$ cat config.mk
export PLATFORM = asap7
export DESIGN_NAME = arbitro_mem_buses
export DESIGN_NICKNAME = d
export VERILOG_FILES = /design/src/rtl/arbitro_mem_buses.sv
export SDC_FILE = /design/constraint.sdc
export NUM_CORES = 1
export LEC_CHECK = 0
export ABC_AREA = 1
export BUFFER_PORTS_ARGS = -buffer_cell BUFx2_ASAP7_75t_R
export CAP_MARGIN = 25
export CORE_MARGIN = 1.2
export CORE_UTILIZATION = 60
export CORNER = BC
export CTS_BUF_LIST = BUFx8_ASAP7_75t_R
export CTS_CLUSTER_SIZE = 20
export DETAILED_ROUTE_END_ITERATION = 8
export PLACE_DENSITY = 0.83
export SLEW_MARGIN = 0
export SYNTH_ARGS = -nofsm -noshare
export SYNTH_HDL_FRONTEND = slang
export SYNTH_SLANG_ARGS = --single-unit
export TNS_END_PERCENT = 10
$ cat constraint.sdc
# times in ps, capacitances in fF
create_clock -name clk -period 339 [get_ports clk]
set_clock_uncertainty 15 [all_clocks]
set_input_delay 84.75 -clock clk [delete_from_list [all_inputs] [get_ports clk]]
set_output_delay 84.75 -clock clk [all_outputs]
set_load 2 [all_outputs]
$ cat src/rtl/arbitro_mem_buses.sv
// Round-robin arbiter granting the shared memory port to one of CANTIDAD_BUSES window buses.
// Skips idle buses, hands over back-to-back on release, and forces rotation at the burst limit.
module arbitro_mem_buses #(
    parameter int CANTIDAD_BUSES = 4,
    parameter int BITS_DATOS     = 2,
    parameter int MAX_RAFAGA     = 16,
    parameter int BITS_RAFAGA    = 5
) (
    input  logic                      clk,
    input  logic                      reset,
    input  logic [CANTIDAD_BUSES-1:0] solicitudes,
    input  logic                      liberar,
    output logic                      concedido,
    output logic [BITS_DATOS-1:0]     bus_actual,
    output logic [CANTIDAD_BUSES-1:0] concesion,
    output logic [BITS_DATOS-1:0]     bus_siguiente
);

    typedef enum logic {REPOSO, OTORGADO} estado_t;

    localparam logic [BITS_DATOS-1:0]  ULTIMO        = BITS_DATOS'(CANTIDAD_BUSES - 1);
    localparam logic [BITS_RAFAGA-1:0] RAFAGA_TOPE   = BITS_RAFAGA'(MAX_RAFAGA);
    localparam logic [BITS_RAFAGA-1:0] RAFAGA_LIMITE = BITS_RAFAGA'(MAX_RAFAGA - 1);

    estado_t                   estado;
    logic [BITS_DATOS-1:0]     puntero;
    logic [BITS_RAFAGA-1:0]    rafaga;
    logic [BITS_DATOS-1:0]     dueno_mas_uno;
    logic [BITS_DATOS-1:0]     inicio;
    logic                      hallado;
    logic                      dueno_pide;
    logic                      otros;
    logic                      rotar;
    logic [CANTIDAD_BUSES-1:0] one_hot_sig;

    // While granted, the lookahead search starts just past the owner, which is
    // exactly where a rotation would move the pointer.
    always_comb begin
        dueno_mas_uno = (bus_actual == ULTIMO) ? '0 : bus_actual + BITS_DATOS'(1);
        inicio        = (estado == OTORGADO) ? dueno_mas_uno : puntero;
    end

    // Two passes give the wrap-around scan: [inicio, N-1] first, then [0, inicio-1].
    always_comb begin
        hallado       = 1'b0;
        bus_siguiente = puntero;
        for (int j = 0; j < CANTIDAD_BUSES; j++) begin
            if (!hallado && solicitudes[j] && (j >= int'(inicio))) begin
                hallado       = 1'b1;
                bus_siguiente = BITS_DATOS'(j);
            end
        end
        for (int j = 0; j < CANTIDAD_BUSES; j++) begin
            if (!hallado && solicitudes[j] && (j < int'(inicio))) begin
                hallado       = 1'b1;
                bus_siguiente = BITS_DATOS'(j);
            end
        end
    end

    always_comb begin
        one_hot_sig = '0;
        for (int j = 0; j < CANTIDAD_BUSES; j++) begin
            if (bus_siguiente == BITS_DATOS'(j)) begin
                one_hot_sig[j] = 1'b1;
            end
        end
        dueno_pide = |(solicitudes & concesion);
        otros      = |(solicitudes & ~concesion);
        // A saturated counter still forces rotation once a competitor shows up.
        rotar      = liberar || !dueno_pide || ((rafaga >= RAFAGA_LIMITE) && otros);
    end

    always_ff @(posedge clk) begin
        if (reset) begin
            estado     <= REPOSO;
            puntero    <= '0;
            rafaga     <= '0;
            bus_actual <= '0;
            concedido  <= 1'b0;
            concesion  <= '0;
        end else begin
            case (estado)
                REPOSO: begin
                    if (hallado) begin
                        estado     <= OTORGADO;
                        bus_actual <= bus_siguiente;
                        concesion  <= one_hot_sig;
                        concedido  <= 1'b1;
                        rafaga     <= '0;
                    end
                end
                OTORGADO: begin
                    if (rotar) begin
                        puntero <= dueno_mas_uno;
                        rafaga  <= '0;
                        if (hallado) begin
                            bus_actual <= bus_siguiente;
                            concesion  <= one_hot_sig;
                        end else begin
                            estado    <= REPOSO;
                            concedido <= 1'b0;
                            concesion <= '0;
                        end
                    end else if (rafaga != RAFAGA_TOPE) begin
                        rafaga <= rafaga + BITS_RAFAGA'(1);
                    end
                end
                default: begin
                    estado <= REPOSO;
                end
            endcase
        end
    end

endmodule

==> impl_metrics.tcl, run 1 <==
set metrics [dict create \
    outcome "finished, violations left" \
    failed_checks "negative setup slack" \
    detailroute.via_count 1327 \
    chipWidth_um 7.91 \
    synth_cells 153 \
    clockBufferDepth 2 \
    drt_first_iter_violations 6 \
    period_needed_ps 340 \
    grt_overflow 0 \
    async_flop_share_pct 0 \
    grt_first_pass_wirelength_um 554 \
    fp-row-count 19 \
    crit_path_start_kind "flop" \
    initial_utilization_pct 65.1 \
    drcViolationCount 0 \
    worstSkewPairLatency_ps 34 \
    net_switching_power_figure_uw 107 \
    h-tree-depth 1 \
    reg2reg_depth 9 \
    synth_cell_types 30 \
    highest_net_fanout_along_the_worst_path 5 \
    achievable-frequency_mhz 2940 \
    place_inst 208 \
    rsz_0062_raised_after_global_routing "yes" \
    synth_sequential_area_ratio_pct 24.0 \
    worstReg2RegEnd "rafaga[3]" \
    pwr_cell_area_nw_per_um2 12800 \
    netlist.area_leader.share_pct 24.0 \
    yosys.area.top_type "DFFHQNx1_ASAP7_75t_R" \
    finalMaxSlewViolations 0 \
    layout.cells.most_common_list "INVx1_ASAP7_75t_R, NOR2x1_ASAP7_75t_R, BUFx3_ASAP7_75t_R" \
    leakage_power_of_the_design_uw 0.0142 \
    post_synth_instance_area_um2 18.2 \
    power.ir.vdd_worst_uv 6920 \
    critical_path.endpoint "bus_siguiente[0]" \
    pwr-share-comb_pct 48.4 \
    timing.final.hold_violations 0 \
    finish.net_count 196 \
    ios 16 \
    netlist_top_cells_area "DFFHQNx1_ASAP7_75t_R, AOI21x1_ASAP7_75t_R, NAND2x1_ASAP7_75t_R" \
    drive_above_1_share_pct 38.3 \
    timing.final.setup_violations 1 \
    drtPass1Iterations 2 \
    worst_slew_pin_slew_ps 50.4 \
    synthesis.area_per_instance_um2 0.119 \
    finalCritPeriodShare_pct 100 \
    fin_cells 226 \
    numPortBuffers 15 \
    yosysWarningCount 1 \
    grt_max_degree 13 \
    numClockSinks 15 \
    yosys_most_used_dff "DFFHQNx1_ASAP7_75t_R" \
    intPower_uw 185 \
    synthesis.nets 160 \
    max_slew_margin_pct 84.3 \
    cap_violations 0 \
    die-area_um2 62.6 \
    ant_nets 0 \
    area.growth.synth_to_final_pct 24.9 \
    fp.dieH_um 7.91 \
    crit_path_end_kind "output pin" \
    root_buffer "BUFx8_ASAP7_75t_R" \
    clockPowerShare_pct 22.2 \
    routed_wire_length_per_instance_um 1.48 \
    synth-seq-cells 15 \
    place.gp.congestion 0.504 \
    regToRegStartpoint "bus_actual[0]" \
    final_common_cell "INVx1_ASAP7_75t_R" \
    p_seq_share_pct 29.4 \
    holdBufCountCts 0 \
    cts_tree "built" \
    layout.filler_cells 139 \
    switching_portion_of_total_power_pct 36.7 \
    grtUsageTotal_pct 7.01 \
    n_antenna_cell 0 \
    report.power.total_uw 292 \
    ff2ff_setup_slack_ps 76 \
    wirelength_um 335 \
    timing.critical_path.required_ps 239 \
    cts.clk_slew.worst_paths_ps 10 \
    worstSetupPathType "reg -> out" \
    worst_ep_arrival_time_ps 240 \
    core_um2 28.0 \
    viasPerCell 5.87 \
    timing.critical_path.from "bus_actual[0]" \
    cts_made_buffers 3 \
    layout_setup_ws_ps -0.960 \
    hold_path.class "reg -> reg" \
    first_global_vias 1330 \
    detailed_place_hpwl_um 257 \
]
==> sequential cells by signal, indices dropped and copies added, names as in the netlist <==
name	count
rafaga	5
concesion	4
bus_actual	2
puntero	2
concedido	1
estado	1
==> power groups by stage <==
stage	sequential, µW	combinational, µW	clock [µW]
floorplan	87.0	96.0	0
global placement	88.3	114	0
detailed placement	88.7	115	0
CTS	86.4	133	65.1
global route	86.8	148	66.5
finish	86.1	141	64.8
==> routing by layer <==
layer | global-route usage, % | vias to the layer above | routed length (µm)
M1 | - | 558 | -
M2 | 14.1 | 700 | 121
M3 | 15.6 | 58 | 177
M4 | 2.05 | 11 | 25
M5 | 2.10 | 0 | 11
M6 | 0 | 0 | 0
M7 | 0 | - | 0
==> metrics by stage <==
step | area (µm²) | hold slack (ps) | setup slack, ps | utilization, % | TNS, ps
final | 22.8 | 30.4 | -0.960 | 81.3 | -0.960
after detailed placement | 20.5 | 30.4 | 3.67 | 73.3 | 0
after floorplan | 18.2 | 28.0 | 8.70 | - | 0
after global placement | 20.5 | 29.8 | 7.80 | 73.3 | 0
after CTS | 22.4 | 30.8 | -1.24 | 79.9 | -1.24
after global routing | 22.8 | 32.1 | -8.76 | 81.3 | -15.6
==> area by class of cell <==
type | count | area [µm²] | area share [%]
inverters | 26 | 1.33 | 5.83
clock buffers | 3 | 0.525 | 2.31
flip-flops and latches | 15 | 4.40 | 19.3
well taps | 38 | 1.11 | 4.87
multi-input cells | 107 | 12.1 | 53.1
clock inverters | 1 | 0.0583 | 0.256
repair buffers | 36 | 3.25 | 14.3
==> timing repair <==
item,4_1_cts,5_1_grt
gates resized for setup,8,4
pin swaps,9,5
endpoints found under the setup margin,2,2
cloned,0,0
setup buffers,11,3
==> logic make-up after synthesis <==
family / after synthesis / synth area share, %
compound gates: 38 / 24.4
buf+inv: 31 / 10.0
flops: 15 / 24.0
xor+xnor: 3 / 2.64
simple gates: 66 / 39.0
==> synth_stat cells, types with 3 or more instances <==
master,number
AND2x2_ASAP7_75t_R,7
AND3x1_ASAP7_75t_R,3
AO21x1_ASAP7_75t_R,3
AO22x1_ASAP7_75t_R,4
AOI21x1_ASAP7_75t_R,16
DFFHQNx1_ASAP7_75t_R,15
INVx1_ASAP7_75t_R,22
NAND2x1_ASAP7_75t_R,18
NAND3x1_ASAP7_75t_R,4
NOR2x1_ASAP7_75t_R,18
NOR2x2_ASAP7_75t_R,4
OA21x2_ASAP7_75t_R,3
OAI21x1_ASAP7_75t_R,10
OR4x1_ASAP7_75t_R,3
==> worst min-delay path by stage <==
stage,depth (start not counted),startpoint,endpoint
2_1_floorplan,1,puntero[1],puntero[1]
3_3_place_gp,1,puntero[1],puntero[1]
3_5_place_dp,1,puntero[1],puntero[1]
4_1_cts,1,puntero[1],puntero[1]
5_1_grt,1,puntero[1],puntero[1]
6_report,1,puntero[1],puntero[1]
==> worst max-delay path, cell delays in order, from the launching register on <==
cell,delay [ps]
DFFHQNx2_ASAP7_75t_R,49
BUFx3_ASAP7_75t_R,19
INVx3_ASAP7_75t_R,6
NAND2x2_ASAP7_75t_R,7
NAND2x1_ASAP7_75t_R,12
OAI21x1_ASAP7_75t_R,17
NAND3x2_ASAP7_75t_R,22
NOR2x2_ASAP7_75t_R,16
NAND3x2_ASAP7_75t_R,16
OAI21x1_ASAP7_75t_R,16
INVx3_ASAP7_75t_R,9
BUFx6f_ASAP7_75t_R,12
Power figures use the tool's default switching activity.
==> run 2: changes to the inputs <==
Settings changed: REMOVE_ABC_BUFFERS set to 1.
Clock period 339 ps to 440 ps, I/O delays scaled along.
==> impl_metrics.tcl, run 2 (synthesis results as in run 1) <==
set metrics [dict create \
    finalMaxSlewViolations 0 \
    grtUsageTotal_pct 6.60 \
    drive_above_1_share_pct 28.6 \
    rsz_0062_raised_after_global_routing "no" \
    placed_cell_area_um2 20.0 \
    highest_net_fanout_along_the_worst_path 5 \
    leakage_power_of_the_design_uw 0.0121 \
    routed_wire_length_per_instance_um 1.46 \
    viasPerCell 6.11 \
    clockBufferDepth 2 \
    hold_path.class "reg -> reg" \
    finish.net_count 176 \
    detailroute.via_count 1259 \
    holdBufCountCts 0 \
    grt_max_degree 13 \
    final_common_cell "INVx1_ASAP7_75t_R" \
    area.growth.synth_to_final_pct 12.9 \
    finalCritPeriodShare_pct 92.8 \
    drtPass1Iterations 2 \
    numPortBuffers 15 \
    place_inst 202 \
    worstSkewPairLatency_ps 33 \
    timing.final.setup_violations 0 \
    chipWidth_um 7.91 \
    wirelength_um 301 \
    cts.clk_slew.worst_paths_ps 10 \
    max_slew_margin_pct 77.3 \
    numClockSinks 15 \
    grt_first_pass_wirelength_um 525 \
    achievable-frequency_mhz 2450 \
    totalNegativeSetupSlack_ps 0 \
    worstSetupPathType "in -> out" \
    fin_worst_hold_slack_ps 31.2 \
    cts_tree "built" \
    outcome "complete, no violations" \
    pwr_cell_area_nw_per_um2 9850 \
    grt_overflow 0 \
    route.layer.m2.wl_um 110 \
    crit_path_start_kind "primary input" \
    core_um2 28.0 \
    detailed_place_hpwl_um 249 \
    layout.core_utilization_pct 73.5 \
    ios 16 \
    timing.final.hold_violations 0 \
    max_reg_flops 5 \
    layout.cells.most_common_list "INVx1_ASAP7_75t_R, NAND2x1_ASAP7_75t_R, NOR2x1_ASAP7_75t_R" \
    first_global_vias 1211 \
    place.gp.congestion 0.497 \
    worst_ep_arrival_time_ps 283 \
    power.ir.vdd_worst_uv 5010 \
    initial_utilization_pct 65.1 \
    drcViolationCount 0 \
    root_buffer "BUFx8_ASAP7_75t_R" \
    cts_resized 0 \
    fp.dieH_um 7.91 \
    cap_violations 0 \
    finished_cell_area_um2 20.6 \
    drt_first_iter_violations 5 \
    die-area_um2 62.6 \
    reg_top3 "rafaga: 5 flops, concesion: 4 flops" \
    reg_with_most_ffs "rafaga" \
    worst_slew_pin_slew_ps 72.6 \
    postCtsSetupRepairBufs 0 \
    fin_cells 206 \
    crit_path_end_kind "output pin" \
    h-tree-depth 1 \
    m3WireLength_um 153 \
    period_needed_ps 408 \
    timing.critical_path.required_ps 315 \
    m4_length_um 25 \
    n_antenna_cell 0 \
    fp-row-count 19 \
    ant_nets 0 \
    cts_made_buffers 3 \
]
[run 2: path summary, 6_finish.rpt]
path | endpoint | from | slack, ps | cells past startpoint
hold / removal | puntero[1] | puntero[1] | 31 | 1
setup reg to reg | rafaga[3] | estado | 164 | 8
setup / recovery | bus_siguiente[0] | solicitudes[0] | 32 | 10
hold reg to reg | puntero[1] | puntero[1] | 31 | 1
[run 2: final cells by class]
| class | count | area [µm²] |
|---|---|---|
| clock buffer | 3 | 0.525 |
| clock inverter | 1 | 0.0583 |
| fill | 144 | 7.41 |
| inverter | 26 | 1.30 |
| multi-input combinational | 107 | 12.0 |
| sequential | 15 | 4.37 |
| tap | 38 | 1.11 |
| timing repair buffer | 16 | 1.18 |
[run 2: metrics by stage]
| step | setup WS, ps | power (µW) |
|---|---|---|
| floorplan | 75.3 | 137 |
| global placement | 39.1 | 153 |
| detailed placement | 33.5 | 154 |
| CTS | 33.1 | 203 |
| global route | 23.9 | 209 |
| finish | 31.5 | 203 |
[run 2: metal layers]
| metal | global-route usage, % | share of wire, % | up-vias |
|---|---|---|---|
| M1 | - | - | 518 |
| M7 | 0 | 0 | - |
| M5 | 2.24 | 4.0 | 0 |
| M3 | 13.8 | 51 | 60 |
| M4 | 1.98 | 8.3 | 13 |
| M2 | 14.0 | 37 | 668 |
| M6 | 0 | 0 | 0 |
[run 2: where the power goes]
part / leakage [µW] / switching [µW] / internal (µW) / total [µW]
Clock: 0.000489 / 18.9 / 31.6 / 50.4
Sequential: 0.00243 / 6.43 / 60.6 / 67.0
Combinational: 0.00917 / 52.3 / 32.9 / 85.2
Total: 0.0121 / 77.6 / 125 / 203
[run 2: worst max-delay path, cell delays in order]
cell                 delay [ps]
BUFx2_ASAP7_75t_R            13
INVx2_ASAP7_75t_R            12
AOI21x1_ASAP7_75t_R          19
OAI21x1_ASAP7_75t_R          20
NAND3x2_ASAP7_75t_R          26
NOR2x2_ASAP7_75t_R           16
NAND3x2_ASAP7_75t_R          15
OAI21x1_ASAP7_75t_R          20
INVx3_ASAP7_75t_R            12
BUFx2_ASAP7_75t_R            17
